[src/rtl/writeback_forward_unit_pkg.sv]
// -----------------------------------------------------------------------------
// writeback_forward_unit_pkg
// Shared types and helpers for the writeback/forwarding slice:
//   DATA, REGISTERWIDTH   datapath and register-index widths
//   fwd_sel_e             operand source select (regfile / EX/MEM / MEM/WB)
//   hazard_state_e        load-use hazard FSM states
//   stage_t               pipeline stage record {valid,rd,regwrite,memread,data}
//   stage_hit/fwd_select  forwarding priority helpers
//   sat_inc               saturating counter step (used when FWD_STATS_EN is defined)
// -----------------------------------------------------------------------------
package writeback_forward_unit_pkg;

  localparam int DATA          = 32;
  localparam int REGISTERWIDTH = 5;

  typedef enum logic [1:0] {
    FWD_RF    = 2'b00,
    FWD_EXMEM = 2'b01,
    FWD_MEMWB = 2'b10
  } fwd_sel_e;

  typedef enum logic {
    RUN   = 1'b0,
    STALL = 1'b1
  } hazard_state_e;

  typedef struct packed {
    logic                     valid;
    logic [REGISTERWIDTH-1:0] rd;
    logic                     regwrite;
    logic                     memread;
    logic [DATA-1:0]          data;
  } stage_t;

  localparam stage_t STAGE_EMPTY = '{
    valid:    1'b0,
    rd:       {REGISTERWIDTH{1'b0}},
    regwrite: 1'b0,
    memread:  1'b0,
    data:     {DATA{1'b0}}
  };

  // A stage can supply operand src when it holds a real register write to src.
  // allow_load=0 excludes loads: their data is not known until MEM/WB.
  function automatic logic stage_hit(input stage_t s,
                                     input logic [REGISTERWIDTH-1:0] src,
                                     input logic allow_load);
    return s.valid & s.regwrite & (allow_load | ~s.memread) & (s.rd == src);
  endfunction

  // Youngest producer wins: EX/MEM is checked before MEM/WB. x0 always reads regfile.
  function automatic fwd_sel_e fwd_select(input logic [REGISTERWIDTH-1:0] src,
                                          input stage_t exmem,
                                          input stage_t memwb);
    fwd_sel_e sel;
    if (src == {REGISTERWIDTH{1'b0}}) begin
      sel = FWD_RF;
    end else if (stage_hit(exmem, src, 1'b0)) begin
      sel = FWD_EXMEM;
    end else if (stage_hit(memwb, src, 1'b1)) begin
      sel = FWD_MEMWB;
    end else begin
      sel = FWD_RF;
    end
    return sel;
  endfunction

  // Increment that sticks at all-ones instead of wrapping.
  function automatic logic [31:0] sat_inc(input logic [31:0] v, input logic en);
    logic [31:0] r;
    if (en && (v != 32'hFFFF_FFFF)) begin
      r = v + 32'd1;
    end else begin
      r = v;
    end
    return r;
  endfunction

endpackage

[src/rtl/writeback_forward_unit_if.sv]
// -----------------------------------------------------------------------------
// writeback_forward_unit_if
// Bundles the EX/ID/MEM inputs and the forwarding, hazard and register-file
// write outputs of writeback_forward_unit.
//   master : pipeline side, drives ex_*, id_*, mem_loaddata; sees the results
//   slave  : writeback_forward_unit side
// With FWD_STATS_EN defined, stall_count and fwd_count are added.
// -----------------------------------------------------------------------------
interface writeback_forward_unit_if #(
  parameter int DATA          = writeback_forward_unit_pkg::DATA,
  parameter int REGISTERWIDTH = writeback_forward_unit_pkg::REGISTERWIDTH
);
  import writeback_forward_unit_pkg::*;

  logic                     ex_valid;
  logic [REGISTERWIDTH-1:0] ex_rd;
  logic                     ex_regwrite;
  logic                     ex_memread;
  logic [DATA-1:0]          ex_result;
  logic [REGISTERWIDTH-1:0] ex_rs1;
  logic [REGISTERWIDTH-1:0] ex_rs2;
  logic [DATA-1:0]          ex_rf_data1;
  logic [DATA-1:0]          ex_rf_data2;
  logic [REGISTERWIDTH-1:0] id_rs1;
  logic [REGISTERWIDTH-1:0] id_rs2;
  logic [DATA-1:0]          mem_loaddata;

  logic [DATA-1:0]          ex_opA;
  logic [DATA-1:0]          ex_opB;
  logic [1:0]               fwd_selA;
  logic [1:0]               fwd_selB;
  logic                     stall_id;
  logic                     ex_bubble;
  logic                     wb_writeEnable;
  logic [REGISTERWIDTH-1:0] wb_rd;
  logic [DATA-1:0]          wb_writeData;
`ifdef FWD_STATS_EN
  logic [31:0]              stall_count;
  logic [31:0]              fwd_count;
`endif

  modport master (
    output ex_valid, ex_rd, ex_regwrite, ex_memread, ex_result,
    output ex_rs1, ex_rs2, ex_rf_data1, ex_rf_data2,
    output id_rs1, id_rs2, mem_loaddata,
    input  ex_opA, ex_opB, fwd_selA, fwd_selB, stall_id, ex_bubble,
    input  wb_writeEnable, wb_rd, wb_writeData
`ifdef FWD_STATS_EN
    , input stall_count, fwd_count
`endif
  );

  modport slave (
    input  ex_valid, ex_rd, ex_regwrite, ex_memread, ex_result,
    input  ex_rs1, ex_rs2, ex_rf_data1, ex_rf_data2,
    input  id_rs1, id_rs2, mem_loaddata,
    output ex_opA, ex_opB, fwd_selA, fwd_selB, stall_id, ex_bubble,
    output wb_writeEnable, wb_rd, wb_writeData
`ifdef FWD_STATS_EN
    , output stall_count, fwd_count
`endif
  );

endinterface

[src/rtl/writeback_forward_unit_fwd_stage_reg.sv]
// -----------------------------------------------------------------------------
// fwd_stage_reg
// One pipeline stage record register, loaded on every clock edge.
//   clk, reset : clock and asynchronous active-high reset (clears to empty)
//   d          : next stage record
//   q          : current stage record
// -----------------------------------------------------------------------------
module fwd_stage_reg
  import writeback_forward_unit_pkg::*;
(
  input  logic   clk,
  input  logic   reset,
  input  stage_t d,
  output stage_t q
);

  // Stage record: empty on reset, otherwise follows d every edge.
  always_ff @(posedge clk or posedge reset) begin
    if (reset) begin
      q <= STAGE_EMPTY;
    end else begin
      q <= d;
    end
  end

endmodule

[src/rtl/writeback_forward_unit.sv]
// -----------------------------------------------------------------------------
// writeback_forward_unit
// Tracks EX/MEM and MEM/WB destinations, drives the register-file write port,
// forwards EX operands from EX/MEM or MEM/WB, and stalls one cycle on load-use.
//   clk    : clock, all state on posedge
//   reset  : asynchronous active-high reset
//   bus    : writeback_forward_unit_if.slave
//            in : ex_valid/rd/regwrite/memread/result, ex_rs1/2, ex_rf_data1/2,
//                 id_rs1/2, mem_loaddata
//            out: ex_opA/B, fwd_selA/B (combinational), stall_id, ex_bubble,
//                 wb_writeEnable, wb_rd, wb_writeData
// Optional: FWD_STATS_EN adds saturating stall_count / fwd_count.
// -----------------------------------------------------------------------------
module writeback_forward_unit #(
  parameter int DATA          = writeback_forward_unit_pkg::DATA,
  parameter int REGISTERWIDTH = writeback_forward_unit_pkg::REGISTERWIDTH
) (
  input logic                     clk,
  input logic                     reset,
  writeback_forward_unit_if.slave bus
);
  import writeback_forward_unit_pkg::*;

  localparam logic [REGISTERWIDTH-1:0] REG_ZERO = {REGISTERWIDTH{1'b0}};

  stage_t        exmem_d_s;
  stage_t        exmem_q_r;
  stage_t        memwb_d_s;
  stage_t        memwb_q_r;
  fwd_sel_e      sel_a_s;
  fwd_sel_e      sel_b_s;
  logic [DATA-1:0] op_a_s;
  logic [DATA-1:0] op_b_s;
  hazard_state_e state_r;
  hazard_state_e state_next_s;
  logic          load_use_s;
  logic          stall_s;

  // Capture the EX instruction as an EX/MEM record.
  always_comb begin
    exmem_d_s          = STAGE_EMPTY;
    exmem_d_s.valid    = bus.ex_valid;
    exmem_d_s.rd       = bus.ex_rd;
    exmem_d_s.regwrite = bus.ex_regwrite;
    exmem_d_s.memread  = bus.ex_memread;
    exmem_d_s.data     = bus.ex_result;
  end

  // Loads pick up their memory data on the way into MEM/WB.
  always_comb begin
    memwb_d_s = exmem_q_r;
    if (exmem_q_r.memread) begin
      memwb_d_s.data = bus.mem_loaddata;
    end else begin
      memwb_d_s.data = exmem_q_r.data;
    end
  end

  fwd_stage_reg u_exmem (
    .clk   (clk),
    .reset (reset),
    .d     (exmem_d_s),
    .q     (exmem_q_r)
  );

  fwd_stage_reg u_memwb (
    .clk   (clk),
    .reset (reset),
    .d     (memwb_d_s),
    .q     (memwb_q_r)
  );

  // Forwarding source per operand.
  always_comb begin
    sel_a_s = fwd_select(bus.ex_rs1, exmem_q_r, memwb_q_r);
    sel_b_s = fwd_select(bus.ex_rs2, exmem_q_r, memwb_q_r);
  end

  // Operand A mux.
  always_comb begin
    op_a_s = bus.ex_rf_data1;
    case (sel_a_s)
      FWD_RF:    op_a_s = bus.ex_rf_data1;
      FWD_EXMEM: op_a_s = exmem_q_r.data;
      FWD_MEMWB: op_a_s = memwb_q_r.data;
      default:   op_a_s = bus.ex_rf_data1;
    endcase
  end

  // Operand B mux.
  always_comb begin
    op_b_s = bus.ex_rf_data2;
    case (sel_b_s)
      FWD_RF:    op_b_s = bus.ex_rf_data2;
      FWD_EXMEM: op_b_s = exmem_q_r.data;
      FWD_MEMWB: op_b_s = memwb_q_r.data;
      default:   op_b_s = bus.ex_rf_data2;
    endcase
  end

  // Load in EX whose destination is read by the instruction in ID.
  always_comb begin
    if (bus.ex_valid && bus.ex_memread && (bus.ex_rd != REG_ZERO) &&
        ((bus.ex_rd == bus.id_rs1) || (bus.ex_rd == bus.id_rs2))) begin
      load_use_s = 1'b1;
    end else begin
      load_use_s = 1'b0;
    end
  end

  // Hazard FSM state register.
  always_ff @(posedge clk or posedge reset) begin
    if (reset) begin
      state_r <= RUN;
    end else begin
      state_r <= state_next_s;
    end
  end

  // Hazard FSM next state: one STALL cycle per detected load-use.
  always_comb begin
    state_next_s = RUN;
    case (state_r)
      RUN: begin
        if (load_use_s) begin
          state_next_s = STALL;
        end else begin
          state_next_s = RUN;
        end
      end
      STALL:   state_next_s = RUN;
      default: state_next_s = RUN;
    endcase
  end

  // Hazard FSM outputs. Gating with reset drops the stall at once when reset
  // arrives, even if the inputs still describe a load-use pair.
  always_comb begin
    stall_s = 1'b0;
    case (state_r)
      RUN: begin
        if (load_use_s && !reset) begin
          stall_s = 1'b1;
        end else begin
          stall_s = 1'b0;
        end
      end
      STALL:   stall_s = 1'b0;
      default: stall_s = 1'b0;
    endcase
  end

  assign bus.ex_opA         = op_a_s;
  assign bus.ex_opB         = op_b_s;
  assign bus.fwd_selA       = sel_a_s;
  assign bus.fwd_selB       = sel_b_s;
  assign bus.stall_id       = stall_s;
  assign bus.ex_bubble      = stall_s;
  // x0 is hardwired zero, so a write to it is dropped here.
  assign bus.wb_writeEnable = memwb_q_r.valid & memwb_q_r.regwrite &
                              (memwb_q_r.rd != REG_ZERO);
  assign bus.wb_rd          = memwb_q_r.rd;
  assign bus.wb_writeData   = memwb_q_r.data;

`ifdef FWD_STATS_EN
  logic [31:0] stall_count_r;
  logic [31:0] fwd_count_r;
  logic        fwd_any_s;

  assign fwd_any_s = bus.ex_valid & ((sel_a_s != FWD_RF) | (sel_b_s != FWD_RF));

  // Saturating stall-cycle and forwarding-cycle counters.
  always_ff @(posedge clk or posedge reset) begin
    if (reset) begin
      stall_count_r <= 32'd0;
      fwd_count_r   <= 32'd0;
    end else begin
      stall_count_r <= sat_inc(stall_count_r, stall_s);
      fwd_count_r   <= sat_inc(fwd_count_r, fwd_any_s);
    end
  end

  assign bus.stall_count = stall_count_r;
  assign bus.fwd_count   = fwd_count_r;
`endif

endmodule
[src/flat_wrapper.sv]
// flat-port wrapper written by rule: the top's interface ports become plain ports
module writeback_forward_unit_flat import writeback_forward_unit_pkg::*;
#(
  parameter int DATA          = writeback_forward_unit_pkg::DATA,
  parameter int REGISTERWIDTH = writeback_forward_unit_pkg::REGISTERWIDTH
)
  (clk, reset, bus_ex_valid, bus_ex_rd, bus_ex_regwrite, bus_ex_memread, bus_ex_result, bus_ex_rs1, bus_ex_rs2, bus_ex_rf_data1, bus_ex_rf_data2, bus_id_rs1, bus_id_rs2, bus_mem_loaddata, bus_ex_opA, bus_ex_opB, bus_fwd_selA, bus_fwd_selB, bus_stall_id, bus_ex_bubble, bus_wb_writeEnable, bus_wb_rd, bus_wb_writeData);
  writeback_forward_unit_if #(.DATA(DATA), .REGISTERWIDTH(REGISTERWIDTH)) bus_i ();
  input logic clk;
  input logic reset;
  input wire logic [$bits(bus_i.ex_valid)-1:0] bus_ex_valid;
  input wire logic [$bits(bus_i.ex_rd)-1:0] bus_ex_rd;
  input wire logic [$bits(bus_i.ex_regwrite)-1:0] bus_ex_regwrite;
  input wire logic [$bits(bus_i.ex_memread)-1:0] bus_ex_memread;
  input wire logic [$bits(bus_i.ex_result)-1:0] bus_ex_result;
  input wire logic [$bits(bus_i.ex_rs1)-1:0] bus_ex_rs1;
  input wire logic [$bits(bus_i.ex_rs2)-1:0] bus_ex_rs2;
  input wire logic [$bits(bus_i.ex_rf_data1)-1:0] bus_ex_rf_data1;
  input wire logic [$bits(bus_i.ex_rf_data2)-1:0] bus_ex_rf_data2;
  input wire logic [$bits(bus_i.id_rs1)-1:0] bus_id_rs1;
  input wire logic [$bits(bus_i.id_rs2)-1:0] bus_id_rs2;
  input wire logic [$bits(bus_i.mem_loaddata)-1:0] bus_mem_loaddata;
  output wire logic [$bits(bus_i.ex_opA)-1:0] bus_ex_opA;
  output wire logic [$bits(bus_i.ex_opB)-1:0] bus_ex_opB;
  output wire logic [$bits(bus_i.fwd_selA)-1:0] bus_fwd_selA;
  output wire logic [$bits(bus_i.fwd_selB)-1:0] bus_fwd_selB;
  output wire logic [$bits(bus_i.stall_id)-1:0] bus_stall_id;
  output wire logic [$bits(bus_i.ex_bubble)-1:0] bus_ex_bubble;
  output wire logic [$bits(bus_i.wb_writeEnable)-1:0] bus_wb_writeEnable;
  output wire logic [$bits(bus_i.wb_rd)-1:0] bus_wb_rd;
  output wire logic [$bits(bus_i.wb_writeData)-1:0] bus_wb_writeData;
  assign bus_i.ex_valid = bus_ex_valid;
  assign bus_i.ex_rd = bus_ex_rd;
  assign bus_i.ex_regwrite = bus_ex_regwrite;
  assign bus_i.ex_memread = bus_ex_memread;
  assign bus_i.ex_result = bus_ex_result;
  assign bus_i.ex_rs1 = bus_ex_rs1;
  assign bus_i.ex_rs2 = bus_ex_rs2;
  assign bus_i.ex_rf_data1 = bus_ex_rf_data1;
  assign bus_i.ex_rf_data2 = bus_ex_rf_data2;
  assign bus_i.id_rs1 = bus_id_rs1;
  assign bus_i.id_rs2 = bus_id_rs2;
  assign bus_i.mem_loaddata = bus_mem_loaddata;
  assign bus_ex_opA = bus_i.ex_opA;
  assign bus_ex_opB = bus_i.ex_opB;
  assign bus_fwd_selA = bus_i.fwd_selA;
  assign bus_fwd_selB = bus_i.fwd_selB;
  assign bus_stall_id = bus_i.stall_id;
  assign bus_ex_bubble = bus_i.ex_bubble;
  assign bus_wb_writeEnable = bus_i.wb_writeEnable;
  assign bus_wb_rd = bus_i.wb_rd;
  assign bus_wb_writeData = bus_i.wb_writeData;
  writeback_forward_unit #(.DATA(DATA), .REGISTERWIDTH(REGISTERWIDTH)) u_core (.clk(clk), .reset(reset), .bus(bus_i));
endmodule
[config.mk]
export PLATFORM = asap7
export DESIGN_NAME = writeback_forward_unit_flat
export DESIGN_NICKNAME = d
export VERILOG_FILES = /design/src/rtl/writeback_forward_unit_pkg.sv /design/src/rtl/writeback_forward_unit_if.sv /design/src/rtl/writeback_forward_unit_fwd_stage_reg.sv /design/src/rtl/writeback_forward_unit.sv /design/src/flat_wrapper.sv
export SDC_FILE = /design/constraint.sdc
export NUM_CORES = 1
export LEC_CHECK = 0
export ABC_AREA = 1
export CORE_ASPECT_RATIO = 1.75
export CORE_MARGIN = 2.5
export CORE_UTILIZATION = 65
export CORNER = WC
export CTS_CLUSTER_DIAMETER = 30
export DETAILED_ROUTE_END_ITERATION = 10
export DONT_BUFFER_PORTS = 1
export GPL_TIMING_DRIVEN = 0
export PLACE_DENSITY = 0.92
export SLEW_MARGIN = 10
export SYNTH_ARGS = -nofsm -noshare
export SYNTH_HDL_FRONTEND = slang
export SYNTH_SLANG_ARGS = --single-unit
[constraint.sdc]
# times in ps, capacitances in fF
create_clock -name clk -period 806 [get_ports clk]
set_clock_uncertainty 15 [all_clocks]
set_input_delay 40.3 -clock clk [delete_from_list [all_inputs] [get_ports clk]]
set_output_delay 40.3 -clock clk [all_outputs]
set_load 0.5 [all_outputs]
==> results.txt, run 1 <==
----------------------------------------------------
[Critical path]
  Number of cell instances on the worst register-to-register path ... 5
  Worst setup slack for register-to-register paths ... 369 ps
  Crit Path Max Fanout ... 10
  Largest stage delay, worst path ... 104 ps
  Worst-path cell chain ... NOR2x1, NAND2x1, NOR2x1, NAND3x2, NAND2x2, BUFx4f, NAND3x1, NAND2x2
  Slowest library cell on the worst path ... DFFASRHQNx1
  Critical path type ... flip-flop to output port
  CP required ... roughly 750 ps
  Startpoint of the worst register-to-register path ... u_core.u_exmem.q[32]$_DFF_PP0_
  Capturing element type of the critical path ... output port
  Data arrival at the endpoint of the critical path ... 540 ps
  Worst Setup Start Kind ... flip-flop
  Endpoint of the worst register-to-register path ... u_core.u_memwb.q[5]$_DFF_PP0_

[Drt]
  Number of detailed-routing iterations run before antenna repair ... 4
  Number of DRC markers after the initial detailed-route iteration ... 248
  Routed len/inst ... 2.86 um
  Total DRC errors in the routed layout ... 0
  Average vias per placed instance ... 6.76
  Final antenna-violating net count ... 0
  Number of vias in the routed layout ... ~7500
  Routed WL ... 3.19 mm

[Placement]
  Detailed-placement wirelength estimate ... 2.13 mm
  Placed Instances ... 841
  Routability Congestion ... ~0.56
  Placement-stage cell area ... 99.7 sq um
  Port buffer count ... 0

[Final layout]
  Sequential cell area ... a little over 30 sq um
  Number of filler cells placed in the layout ... roughly 440
  Fin area ... between 100 and 150 sq um
  Total inserted antenna cells ... 0
  Fraction of final layout cells sized beyond drive strength 1 ... 0.436
  Layout Cells excl Fill ... 1117
  Number of nets in the layout ... between 1000 and 1500
  Layout area overhead ... 30.2%
  Area of the multi-input gates ... between 50 and 60 sq um

[Min path]
  Worst hold path depth ... 4
  Worst hold path startpoint ... bus_ex_result[31]
  Hold Path Sink ... u_core.u_exmem.q[31]$_DFF_PP0_
  Kind of path behind the tightest hold check ... input port to flip-flop

[Floorplan]
  Area inside the core boundary ... 138 sq um
  Total I/O pin count ... 266
  Die Span X ... 14.0 um
  Initial standard-cell utilization of the core ... 0.669
  Vertical die dimension ... 20.8 um
  Area of the die ... about 290 sq um
  Cell Rows ... 57

[Yosys]
  Most used flip-flop cell after synthesis ... DFFASRHQNx1
  Total standard cell area after synthesis ... 92.3 sq um
  Synth Warn # ... 1
  Top-area cell type share of the netlist area ... 0.329
  Largest cells by area after synthesis ... DFFASRHQNx1 (33%), NOR2x1 (13%), NAND3x1 (11%)
  Mean cell area of the mapped netlist ... 0.143 sq um
  Async set-or-reset flop fraction in the synthesized netlist ... 1.00
  Number of distinct library cell variants in the gate-level netlist after synthesis ... 29
  Post-Syn Instances ... roughly 650
  Sequential cell area fraction in the yosys report ... 0.329
  Post-synthesis sequential element count ... 80
  Cell taking the most area after synthesis ... DFFASRHQNx1

[CTS]
  Cell at the root of the clock tree ... BUFx4
  Total clock buffers created by CTS ... 9
  TritonCTS clock tree ... built
  Post-CTS Repair Setup Buffers ... 0
  H-tree depth ... 3
  Clk sink count ... 80
  Clock transition at the registers of the reported paths ... roughly 41 ps
  CTS Buffer Depth ... 2
  Worst-skew pair later-pin latency ... 94 ps

[STA]
  Relative slew slack ... 0.497
  Max-slew violation total from the final report ... 0
  Unrepaired setup endpoints after global routing ... no
  Number of setup violations in the final report ... 0
  Minimum period implied by the final worst setup slack ... 595 ps
  Worst Tran Pin Value ... 161 ps
  Achievable Freq ... 1680 MHz
  Hold violation count in the final report ... 0
  Post-route fraction of the period consumed by the critical path ... 0.738
  Setup TNS after final layout ... 0 ps

[Global routing]
  First-pass GRT wire length ... 4.12 mm
  Total gr overflow ... 0
  Maximum number of pins on one net before global-route repair ... 37
  Via count of the first global-routing pass ... 6876
  Overall routing resource usage ... 0.115

[Power]
  Int Power ... 0.132 mW
  Power Dens Cells ... roughly 1700 mW/mm^2
  Logic pwr share ... 0.313
  Part of the total power dissipated in the clock network ... 0.266
  Switching part of the total ... 0.334
  Maximum VDD drop ... between 0.8 and 0.9 mV
  Flop pwr share ... 0.421
  Leakage ... 1220 nW
  Switching power summed over all nets ... 0.0670 mW

[Outcome]
  Status ... complete, no violations

[Flow run]
  Count of maximum capacitance violations ... 0

----------------------------------------------------
what timing repair did:
| action | 4_1_cts | 5_1_grt |
|---|---|---|
| resized for setup | 0 | 0 |
| hold buffers | 172 | 90 |
| endpoints found under the hold margin | 153 | 72 |
kinds of logic (layout without fill, tap and decap cells):
logic type,after synthesis,in the layout,share of synthesized area
and+or+nand+nor,341,341,0.441
buffers and inverters,129,407,0.107
DFF,80,80,0.329
AOI/OAI and AO/OA,68,68,0.0755
xor gates and xnor gates,27,27,0.0477
other,1,80,0.000474
per-stage QoR:
stage          total power [mW]  utilization  hold slack, ps  setup WS (ps)
2_1_floorplan             0.122            -            6.44            374
3_3_place_gp              0.127        0.718            6.55            293
3_5_place_dp              0.128        0.723            6.55            336
4_1_cts                   0.191        0.824           -69.4            229
5_1_grt                   0.205        0.871            2.01            195
6_report                  0.201        0.871            4.55            211
Yosys cell counts (4+ instances only):
cell	number
AO21x1	32
DFFASRHQNx1	80
NOR2x1	140
XNOR2x1	5
NAND2x1	37
NAND3x1	66
BUFx3	8
BUFx4f	4
BUFx12f	6
AOI21x1	32
AND2x2	5
XNOR2x2	8
BUFx6f	8
BUFx2	47
NOR3x1	34
XOR2x2	14
NOR2x2	10
INVx1	54
NAND2x2	40
per-layer routing:
layer / track usage / vias to the layer above / wire (um)
M4: 0.0609 / 217 / 457
M3: 0.252 / 815 / 1640
M1: - / 2608 / -
M5: 0.0633 / 4 / 306
M2: 0.186 / 3903 / 786
M6: 0 / 2 / 0
M7: 0 / - / 1
layout make-up:
type,count,share of cell area
buffer,73,0.0610
clock buffer,11,0.00994
clock inverter,3,0.00182
inverter,56,0.0215
multi-input combinational,436,0.433
sequential,80,0.252
tap,114,0.0276
tie,80,0.0291
timing repair buffer,264,0.164
how the worst max path moves through the flow:
stage,from,to,slack [ps],depth (start not counted)
floorplan,u_core.u_exmem.q[38]$_DFF_PP0_,bus_ex_opB[11],374,8
global placement,reset,u_core.u_memwb.q[14]$_DFF_PP0_,293,1
detailed placement,u_core.u_exmem.q[38]$_DFF_PP0_,bus_ex_opB[30],336,7
CTS,u_core.u_exmem.q[38]$_DFF_PP0_,bus_ex_opA[29],229,10
global route,u_core.u_exmem.q[39]$_DFF_PP0_,bus_ex_opB[3],195,9
finish,u_core.u_exmem.q[39]$_DFF_PP0_,bus_ex_opB[19],211,8
sequential cells by signal, summed over array words and instances, names as in the netlist:
signal / count
u_core.state_r: 1
u_core.u_memwb.q: 39
u_core.u_exmem.q: 40
placed cells by master, fill, tap and decap left out, types with 10 or more instances in the layout:
| cell type | n |
|---|---|
| AOI21x1 | 32 |
| BUFx2 | 310 |
| TIEHIx1 | 80 |
| NOR3x1 | 34 |
| XOR2x2 | 14 |
| NOR2x2 | 10 |
| DFFASRHQNx1 | 80 |
| NAND2x2 | 40 |
| NOR2x1 | 140 |
| NAND2x1 | 37 |
| AO21x1 | 32 |
| NAND3x1 | 66 |
| INVx1 | 53 |
power groups by stage:
stage | registers (mW) | logic, mW | clock network, mW
after floorplan | 0.0857 | 0.0366 | 0
after global placement | 0.0863 | 0.0405 | 0
after detailed placement | 0.0862 | 0.0421 | 0
after CTS | 0.0843 | 0.0546 | 0.0519
after global routing | 0.0848 | 0.0650 | 0.0554
final | 0.0845 | 0.0628 | 0.0533
critical path, delay by kind of cell (launching register included):
family	cells	cell delay [ps]
buffers and inverters	1	59
flip-flops	1	104
AND/OR/NAND/NOR	7	274
Power figures use the tool's default switching activity.
==> run 2, diff against run 1 <==
--- a/config.mk
+++ b/config.mk
@@ -5,16 +5,16 @@
 export SDC_FILE = /design/constraint.sdc
 export NUM_CORES = 1
 export LEC_CHECK = 0
-export ABC_AREA = 1
+export ABC_AREA = 0
 export CORE_ASPECT_RATIO = 1.75
 export CORE_MARGIN = 2.5
-export CORE_UTILIZATION = 65
+export CORE_UTILIZATION = 64
 export CORNER = WC
 export CTS_CLUSTER_DIAMETER = 30
 export DETAILED_ROUTE_END_ITERATION = 10
 export DONT_BUFFER_PORTS = 1
 export GPL_TIMING_DRIVEN = 0
-export PLACE_DENSITY = 0.92
+export PLACE_DENSITY = 0.9
 export SLEW_MARGIN = 10
 export SYNTH_ARGS = -nofsm -noshare
 export SYNTH_HDL_FRONTEND = slang
==> constraint.sdc (replaced) <==
# times in ps, capacitances in fF
create_clock -name clk -period 575 [get_ports clk]
set_clock_uncertainty 15 [all_clocks]
set_input_delay 28.75 -clock clk [delete_from_list [all_inputs] [get_ports clk]]
set_output_delay 28.75 -clock clk [all_outputs]
set_load 0.5 [all_outputs]
==> run 2 against run 1 <==
Effect of this change:
- area after synthesis down 26%
- synthesized cell count is 26% lower
- the flow now stops in global routing (5_1_grt)
==> results.txt, run 2 <==
----------------------------------------------------
[Outcome]
  Status ... stopped before the end
  Stopping stage ... global routing (5_1_grt)
  Error text reported by the tool ... [ERROR DPL-0033] detailed placement checks failed during check placement.

[CTS]
  H-tree depth ... 3 (unchanged)
  Cell at the root of the clock tree ... BUFx4
  Clk sink count ... 80 (unchanged)
  CTS Buffer Depth ... 2 (unchanged)
  Total clock buffers created by CTS ... 9 (unchanged)

[Yosys]
  Total standard cell area after synthesis ... 68.6 sq um (-26%)
  Largest cells by area after synthesis ... DFFASRHQNx1 (44%), NOR2x1 (8.4%), AO221x2 (7.5%)
  Cell taking the most area after synthesis ... DFFASRHQNx1
  Synth Warn # ... 1 (unchanged)
  Top-area cell type share of the netlist area ... 0.442 (+0.114)
  Ranking of synthesized cells by instance count ... INVx1 (82), DFFASRHQNx1 (80), NOR2x1 (66)
  Post-synthesis sequential element count ... 80 (unchanged)
  Most common cell in the synthesized netlist ... INVx1
  Post-Syn Instances ... 475 (-26%)
  Sequential cell area fraction in the yosys report ... 0.442 (+0.114)
  Most used flip-flop cell after synthesis ... DFFASRHQNx1
  Mean cell area of the mapped netlist ... 0.144 sq um (+1.1%)
  Number of distinct library cell variants in the gate-level netlist after synthesis ... 28 (-3.4%)
  Async set-or-reset flop fraction in the synthesized netlist ... 1.00 (unchanged)

[Placement]
  Routability Congestion ... 0.609 (+8.2%)
  Detailed-placement wirelength estimate ... 1.85 mm (-13%)
  Port buffer count ... 0 (unchanged)

[Floorplan]
  Initial standard-cell utilization of the core ... 0.667 (-0.00228)
  Total I/O pin count ... 266 (unchanged)
  Vertical die dimension ... 18.7 um (-10%)
  Cell Rows ... 49 (-14%)
  Die Span X ... 12.8 um (-8.4%)

[Global routing]
  Maximum number of pins on one net before global-route repair ... 31

[STA]
  Pin category terminating the worst setup path after the last repair ... output port
  Last worst endpoint in the global-route repair_timing ... bus_ex_opB[11]

----------------------------------------------------
==> run 2: changes by cell type after synthesis, sizes merged, moves of 3 or more <==
cell,change
AND2,+31
AND4,+4
AND5,+4
AO221,+64
AOI21,-32
BUF,-11
INV,+26
NAND2,-75
NAND3,-66
NOR2,-84
NOR3,-34
OR5,+3
==> run 2: kinds of logic after synthesis <==
group                     share of synthesized area
buffers and inverters                         0.132
other                                      0.000638
DFF                                           0.442
and+or+nand+nor                               0.164
xor gates and xnor gates                     0.0708
AOI/OAI and AO/OA                             0.190
==> run 2: metrics by stage <==
stage	hold WS [ps]	std cells	area [sq um]	utilization	setup WS (ps)
2_1_floorplan	-5.11	554	72.1	-	135
3_3_place_gp	-5.01	652	74.9	0.728	109
3_5_place_dp	-5.00	654	75.6	0.735	98.0
4_1_cts	-83.4	807	87.4	0.850	1.68
==> run 2: what timing repair did <==
item	4_1_cts
hold buffers	136
setup endpoints to repair	48
resized for setup	3
setup buffers	3
endpoints found under the hold margin	123
pin swaps	1
==> run 3, diff against run 2 <==
--- a/config.mk
+++ b/config.mk
@@ -6,15 +6,13 @@
 export NUM_CORES = 1
 export LEC_CHECK = 0
 export ABC_AREA = 0
-export CORE_ASPECT_RATIO = 1.75
 export CORE_MARGIN = 2.5
-export CORE_UTILIZATION = 64
+export CORE_UTILIZATION = 40
 export CORNER = WC
-export CTS_CLUSTER_DIAMETER = 30
 export DETAILED_ROUTE_END_ITERATION = 10
 export DONT_BUFFER_PORTS = 1
 export GPL_TIMING_DRIVEN = 0
-export PLACE_DENSITY = 0.9
+export PLACE_DENSITY_LB_ADDON = 0.15
 export SLEW_MARGIN = 10
 export SYNTH_ARGS = -nofsm -noshare
 export SYNTH_HDL_FRONTEND = slang
==> run 3 against run 2 <==
Effect of this change:
- synthesized cell count did not move
- the flow now finishes, with violations (hold timing)
- area after synthesis is the same
==> results.txt, run 3 <==
----------------------------------------------------
[Outcome]
  Status ... finished, violations left
  Violations in the final reports ... hold timing

[CTS]
  H-tree depth ... 3 (unchanged)
  Total clock buffers created by CTS ... 9 (unchanged)
  CTS Buffer Depth ... 2 (unchanged)
  Clk sink count ... 80 (unchanged)
  Clock transition at the registers of the reported paths ... 36 ps
  Worst-skew pair later-pin latency ... 93 ps
  Cell at the root of the clock tree ... BUFx4
  TritonCTS clock tree ... built

[Drt]
  M2 layer wirelength in the final routing ... about 740 um
  Number of vias in the routed layout ... between 6000 and 7000
  Routed len/inst ... 2.57 um
  Length of routed M4 wiring ... 454 um
  Final antenna-violating net count ... 0
  Average vias per placed instance ... 6.42
  Number of DRC markers after the initial detailed-route iteration ... 208
  Total DRC errors in the routed layout ... 0
  Routed WL ... 2.53 mm
  M3 routed wirelength ... 1.09 mm
  Number of detailed-routing iterations run before antenna repair ... 4

[Yosys]
  Area share of fa/ha/maj cells after synthesis ... 0 (unchanged)
  Post-synthesis sequential element count ... 80 (unchanged)
  Share of the synthesized area in compound gates (AO/OA/AOI/OAI) ... 0.190 (unchanged)
  Number of distinct library cell variants in the gate-level netlist after synthesis ... 28 (unchanged)
  Most used flip-flop cell after synthesis ... DFFASRHQNx1
  Mean cell area of the mapped netlist ... 0.144 sq um (unchanged)
  Synth Warn # ... 1 (unchanged)
  Most common cell in the synthesized netlist ... INVx1
  Top-area cell type share of the netlist area ... 0.442 (unchanged)
  Area share of and/or/nand/nor cells after synthesis ... 0.164 (unchanged)
  Async set-or-reset flop fraction in the synthesized netlist ... 1.00 (unchanged)
  Largest family of logic cells by synthesized area ... compound AO/OA/AOI/OAI gates
  Largest cells by area after synthesis ... DFFASRHQNx1 (44%), NOR2x1 (8.4%), AO221x2 (7.5%)
  Post-Syn Instances ... 475 (unchanged)
  Ranking of synthesized cells by instance count ... INVx1 (82), DFFASRHQNx1 (80), NOR2x1 (66)
  XOR/XNOR Fraction of Synth Area ... 0.0708 (unchanged)
  Sequential cell area fraction in the yosys report ... 0.442 (unchanged)
  Total standard cell area after synthesis ... 68.6 sq um (unchanged)
  Cell taking the most area after synthesis ... DFFASRHQNx1

[Floorplan]
  Vertical die dimension ... 18.1 um (-3.2%)
  Area inside the core boundary ... about 170 sq um
  Cell Rows ... 47 (-4.1%)
  Total I/O pin count ... 266 (unchanged)
  Die Span X ... 18.1 um (+41%)
  Area of the die ... 327 sq um
  Initial standard-cell utilization of the core ... 0.415 (-0.251)

[STA]
  Post-route fraction of the period consumed by the critical path ... 0.982
  Minimum period implied by the final worst setup slack ... 565 ps
  Hold violation count in the final report ... 16
  Final hold slack ... -29.7 ps
  Worst Tran Pin Value ... 127 ps
  Number of setup violations in the final report ... 0
  Relative slew slack ... 0.604
  Unrepaired setup endpoints after global routing ... yes
  Max-slew violation total from the final report ... 0
  Achievable Freq ... 1770 MHz

[Final layout]
  Commonest non-fill, non-tap cell in the layout ... BUFx2
  Total inserted antenna cells ... 0
  Sequential cell area ... 30.3 sq um
  Number of filler cells placed in the layout ... 803
  Layout area overhead ... 48.5%
  Register with the highest flop count ... u_core.u_exmem.q
  Top library cells by usage in the layout, fill and taps aside ... BUFx2 (359), INVx1 (80), DFFASRHQNx1 (80), TIEHIx1 (80), NOR2x1 (66)
  Post-route core utilization ... 0.617
  Biggest registers after layout ... u_core.u_exmem.q (40), u_core.u_memwb.q (39), u_core.state_r (1)
  Number of nets in the layout ... 1044
  Fraction of final layout cells sized beyond drive strength 1 ... 0.565
  Layout Cells excl Fill ... 985
  Number of flip-flops in the largest register ... 40
  Area of the multi-input gates ... 29.5 sq um

[Global routing]
  Via count of the first global-routing pass ... around 5300
  Total gr overflow ... 0
  Overall routing resource usage ... 0.0834
  First-pass GRT wire length ... 3.29 mm
  Maximum number of pins on one net before global-route repair ... 37

[Critical path]
  Endpoint of the worst register-to-register path ... u_core.u_memwb.q[30]$_DFF_PP0_
  Data arrival at the endpoint of the critical path ... around 520 ps
  CP required ... 531 ps
  Capturing element type of the critical path ... output port
  Worst Setup Start Kind ... flip-flop
  Crit Path Max Fanout ... 10
  Critical path type ... flip-flop to output port
  Worst setup slack for register-to-register paths ... 190 ps
  Number of cell instances on the worst register-to-register path ... 4
  Startpoint of the worst register-to-register path ... u_core.u_exmem.q[32]$_DFF_PP0_

[Min path]
  Kind of path behind the tightest hold check ... input port to flip-flop
  Worst hold path startpoint ... bus_ex_result[3]
  Hold Path Sink ... u_core.u_exmem.q[3]$_DFF_PP0_
  Worst hold path depth ... 3

[Power]
  Leakage ... 1070 nW
  Power Dens Cells ... 2780 mW/mm^2
  Maximum VDD drop ... 0.935 mV

[Placement]
  Routability Congestion ... 0.573 (-5.9%)
  Port buffer count ... 0 (unchanged)
  Detailed-placement wirelength estimate ... 1.88 mm (+1.6%)
  Placed Instances ... 650 (-0.61%)

[Flow run]
  Count of maximum capacitance violations ... 0

----------------------------------------------------
[run 3: logic make-up after synthesis]
| kind of cell | Yosys count |
|---|---|
| flops | 80 |
| simple gates | 121 |
| compound gates | 99 |
| buf+inv | 144 |
| other cells | 1 |
| xor+xnor | 30 |
[run 3: repair_timing]
action / CTS / global route
endpoints found under the hold margin: 153 / 72
gates cloned: 0 / 2
hold buffers: 136 / 166
setup buffers: 5 / 10
resized for setup: 4 / 25
pin swaps: 2 / 9
setup endpoints to repair: 60 / 62
[run 3: worst max-delay path by stage]
stage | startpoint | end | slack [ps] | cells past startpoint
floorplan | u_core.u_memwb.q[34]$_DFF_PP0_ | bus_ex_opA[10] | 135 | 6
global placement | u_core.u_memwb.q[36]$_DFF_PP0_ | bus_ex_opA[19] | 98 | 6
detailed placement | u_core.u_memwb.q[34]$_DFF_PP0_ | bus_ex_opA[19] | 97 | 6
CTS | u_core.u_memwb.q[37]$_DFF_PP0_ | bus_ex_opA[19] | 0.2 | 6
global route | u_core.u_memwb.q[37]$_DFF_PP0_ | bus_ex_opA[19] | -7 | 7
finish | u_core.u_memwb.q[37]$_DFF_PP0_ | bus_ex_opA[19] | 10 | 7
[run 3: critical path: stages (launching register included)]
cell	delay (ps)
DFFASRHQNx1	94
BUFx3	37
XNOR2x2	53
OR4x1	58
AO211x2	48
AND2x4	45
BUFx12f	35
AO221x2	55
[run 3: cell type report]
cell class	count	area share
Buffer	62	0.0602
Clock buffer	15	0.0186
Clock inverter	1	0.000715
Inverter	82	0.0358
Multi-Input combinational cell	250	0.289
Sequential cell	80	0.298
Tap cell	94	0.0269
Tie cell	80	0.0343
Timing Repair Buffer	321	0.237
[run 3: where the power goes]
part	internal, mW	switching, mW
logic	0.0463	0.0296
registers	0.109	0.00631
clock network	0.0478	0.0425
[run 3: layer usage]
metal,part of all wire,global-route usage
M7,0,0
M6,0,0
M5,0.097,0.0491
M4,0.18,0.0721
M3,0.43,0.148
M2,0.29,0.147
[run 3: through the flow]
step / total power [mW] / setup slack (ps) / setup TNS, ps / cell area [sq um] / hold slack (ps)
2_1_floorplan: 0.156 / 135 / 0 / 72.1 / -5.11
3_3_place_gp: 0.163 / 98.2 / 0 / 74.8 / -5.00
3_5_place_dp: 0.164 / 97.3 / 0 / 75.5 / -5.00
4_1_cts: 0.268 / 0.199 / 0 / 87.8 / -87.4
5_1_grt: 0.293 / -6.57 / -210 / 102 / -36.0
6_report: 0.283 / 10.2 / 0 / 102 / -29.7
==> run 4, diff against run 3 <==
--- a/config.mk
+++ b/config.mk
@@ -12,7 +12,10 @@
 export DETAILED_ROUTE_END_ITERATION = 10
 export DONT_BUFFER_PORTS = 1
 export GPL_TIMING_DRIVEN = 0
+export MAX_ROUTING_LAYER = M5
 export PLACE_DENSITY_LB_ADDON = 0.15
+export SETUP_SLACK_MARGIN = 40.0
+export SKIP_LAST_GASP = 1
 export SLEW_MARGIN = 10
 export SYNTH_ARGS = -nofsm -noshare
 export SYNTH_HDL_FRONTEND = slang
==> run 4 against run 3 <==
Effect of this change:
- the flow still finishes with violations (hold timing)
- wire length rose by 1.1%
- hold slack improved by 0.42 ps
- clock power barely moved
==> results.txt, run 4 (same netlist as run 3, synthesis figures left out) <==
----------------------------------------------------
[CTS]
  H-tree depth ... 3 (unchanged)
  CTS Buffer Depth ... 2 (unchanged)
  Clk sink count ... 80 (unchanged)
  TritonCTS clock tree ... built
  Worst-skew pair later-pin latency ... 94 ps (about the same)
  Total clock buffers created by CTS ... 9 (unchanged)
  Cell at the root of the clock tree ... BUFx4
  Clock transition at the registers of the reported paths ... 36 ps (about the same)

[Power]
  Overall Power ... 0.283 mW (+0.22%)
  Power Dens Cells ... 2770 mW/mm^2 (-0.35%)
  Switching power summed over all nets ... 0.0789 mW (+0.54%)
  Part of the total power dissipated in the clock network ... 0.319 (about the same)
  Maximum VDD drop ... 0.953 mV (+2.0%)
  Flop pwr share ... 0.408 (about the same)
  Logic pwr share ... 0.273 (+0.002)
  Leakage ... 1080 nW (+1.5%)
  Switching part of the total ... 0.278 (+0.000872)
  Int Power ... 0.204 mW (about the same)

[Final layout]
  Fraction of final layout cells sized beyond drive strength 1 ... 0.569 (+0.00418)
  Fin area ... 102 sq um (+0.57%)
  Commonest non-fill, non-tap cell in the layout ... BUFx2
  Top library cells by usage in the layout, fill and taps aside ... BUFx2 (362), INVx1 (80), DFFASRHQNx1 (80), TIEHIx1 (80), NOR2x1 (65)
  Number of nets in the layout ... 1048 (+0.38%)
  Number of filler cells placed in the layout ... 807 (+0.50%)
  Post-route core utilization ... 0.621 (+0.00353)
  Layout Cells excl Fill ... 989 (+0.41%)
  Total inserted antenna cells ... 0 (unchanged)
  Layout area overhead ... 49.4%
  Area of the multi-input gates ... 29.6 sq um (+0.35%)
  Sequential cell area ... 30.3 sq um (unchanged)
  Biggest registers after layout ... u_core.u_exmem.q (40), u_core.u_memwb.q (39), u_core.state_r (1)
  Number of flip-flops in the largest register ... 40 (unchanged)
  Register with the highest flop count ... u_core.u_exmem.q

[Critical path]
  Capturing element type of the critical path ... output port
  Data arrival at the endpoint of the critical path ... 516 ps (-5 ps)
  Worst setup slack for register-to-register paths ... 196 ps (+6 ps)
  Endpoint of the worst register-to-register path ... u_core.u_memwb.q[31]$_DFF_PP0_
  Startpoint of the worst register-to-register path ... u_core.u_exmem.q[32]$_DFF_PP0_
  Number of cell instances on the worst register-to-register path ... 5 (+1)
  Crit Path Max Fanout ... 10 (unchanged)
  Worst Setup Start Kind ... flip-flop
  CP required ... 531 ps (about the same)
  Critical path type ... flip-flop to output port

[Placement]
  Placed Instances ... 650 (unchanged)
  Routability Congestion ... 0.616 (+7.6%)
  Port buffer count ... 0 (unchanged)
  Detailed-placement wirelength estimate ... 1.88 mm (unchanged)
  Placement-stage cell area ... 75.5 sq um (unchanged)

[Floorplan]
  Vertical die dimension ... 18.1 um (unchanged)
  Cell Rows ... 47 (unchanged)
  Area inside the core boundary ... 165 sq um (unchanged)
  Die Span X ... 18.1 um (unchanged)
  Total I/O pin count ... 266 (unchanged)
  Area of the die ... 327 sq um (unchanged)
  Initial standard-cell utilization of the core ... 0.415 (unchanged)

[Min path]
  Worst hold path startpoint ... bus_ex_result[31]
  Hold Path Sink ... u_core.u_exmem.q[31]$_DFF_PP0_
  Worst hold path depth ... 3 (unchanged)
  Kind of path behind the tightest hold check ... input port to flip-flop

[STA]
  Post-route fraction of the period consumed by the critical path ... 0.973 (-0.00891)
  Hold violation count in the final report ... 15 (-1)
  Final hold slack ... -29.3 ps (+0.419 ps)
  Unrepaired setup endpoints after global routing ... yes
  Max-slew violation total from the final report ... 0 (unchanged)
  Worst Tran Pin Value ... 118 ps (-8.78 ps)
  Relative slew slack ... 0.631 (+0.0274)
  Number of setup violations in the final report ... 0 (unchanged)
  Achievable Freq ... 1790 MHz (+0.92%)
  Minimum period implied by the final worst setup slack ... 560 ps (-5.12 ps)

[Drt]
  Average vias per placed instance ... 6.34 (-1.3%)
  Length of routed M4 wiring ... 460 um (+1.3%)
  Routed len/inst ... 2.59 um (+0.74%)
  M3 routed wirelength ... 1.15 mm (+5.3%)
  M2 layer wirelength in the final routing ... 744 um (+0.81%)
  Routed WL ... 2.56 mm (+1.1%)
  Number of detailed-routing iterations run before antenna repair ... 4 (unchanged)
  Final antenna-violating net count ... 0 (unchanged)
  Number of vias in the routed layout ... 6271 (-0.89%)
  Number of DRC markers after the initial detailed-route iteration ... 189 (-9.1%)
  Top layer reached by signal wires ... M5
  Total DRC errors in the routed layout ... 0 (unchanged)

[Global routing]
  Via count of the first global-routing pass ... 5396 (+1.1%)
  Maximum number of pins on one net before global-route repair ... 37 (unchanged)
  First-pass GRT wire length ... 3.37 mm (+2.3%)
  Overall routing resource usage ... 0.111 (+0.0275)
  Total gr overflow ... 0 (unchanged)

[Outcome]
  Status ... finished, violations left
  Violations in the final reports ... hold timing

[Flow run]
  Count of maximum capacitance violations ... 0 (unchanged)

----------------------------------------------------
[run 4: critical path, cell delays in order, from the launching register on]
cell         delay [ps]
DFFASRHQNx1         110
XOR2x1               43
AND5x2               68
AO211x2              56
BUFx6f               34
BUFx12f              29
NOR2x1               17
AO221x2              59
[run 4: per-layer routing]
metal  track usage  vias to the layer above
M1               -                     2292
M2           0.151                     3285
M3           0.159                      548
M4          0.0680                      146
M5          0.0433                        0
M6               -                        0
M7               -                        -
[run 4: layout make-up]
| class | count | share of cell area |
|---|---|---|
| Tie cell | 80 | 0.0341 |
| Buffer | 62 | 0.0599 |
| Inverter | 82 | 0.0356 |
| Multi-Input combinational cell | 250 | 0.288 |
| Tap cell | 94 | 0.0267 |
| Timing Repair Buffer | 325 | 0.240 |
| Sequential cell | 80 | 0.296 |
| Clock inverter | 1 | 0.000711 |
| Clock buffer | 15 | 0.0185 |
[run 4: how the worst max path moves through the flow]
stage | slack, ps | cells after the start | from | endpoint
6_report | 15 | 7 | u_core.u_exmem.q[38]$_DFF_PP0_ | bus_ex_opA[2]
5_1_grt | -5 | 6 | u_core.u_memwb.q[37]$_DFF_PP0_ | bus_ex_opB[6]
4_1_cts | 14 | 7 | u_core.u_exmem.q[38]$_DFF_PP0_ | bus_ex_opA[3]
3_5_place_dp | 97 | 6 | u_core.u_memwb.q[34]$_DFF_PP0_ | bus_ex_opA[19]
3_3_place_gp | 98 | 6 | u_core.u_memwb.q[36]$_DFF_PP0_ | bus_ex_opA[19]
2_1_floorplan | 135 | 6 | u_core.u_memwb.q[34]$_DFF_PP0_ | bus_ex_opA[10]
[run 4: power groups by stage]
stage                     Clock [mW]  Sequential (mW)  Combinational (mW)
final                         0.0905            0.116              0.0774
after floorplan                    0            0.118              0.0384
after global routing          0.0963            0.116              0.0816
after global placement             0            0.119              0.0440
after detailed placement           0            0.119              0.0454
after CTS                     0.0920            0.115              0.0622
[run 4: what timing repair did]
action | CTS | global route
hold buffers | 138 | 166
resized for setup | 36 | 1
setup buffers | 14 | 1
hold endpoints to repair | 153 | 72
pin swaps | 9 | 1
gates cloned | 3 | 1
setup endpoints to repair | 62 | 64
[run 4: per-stage QoR]
stage	worst slack, ps	TNS, ps
after floorplan	135	0
after global routing	-5.24	-78.7
after CTS	13.7	0
final	15.3	0
after global placement	98.1	0
after detailed placement	97.2	0
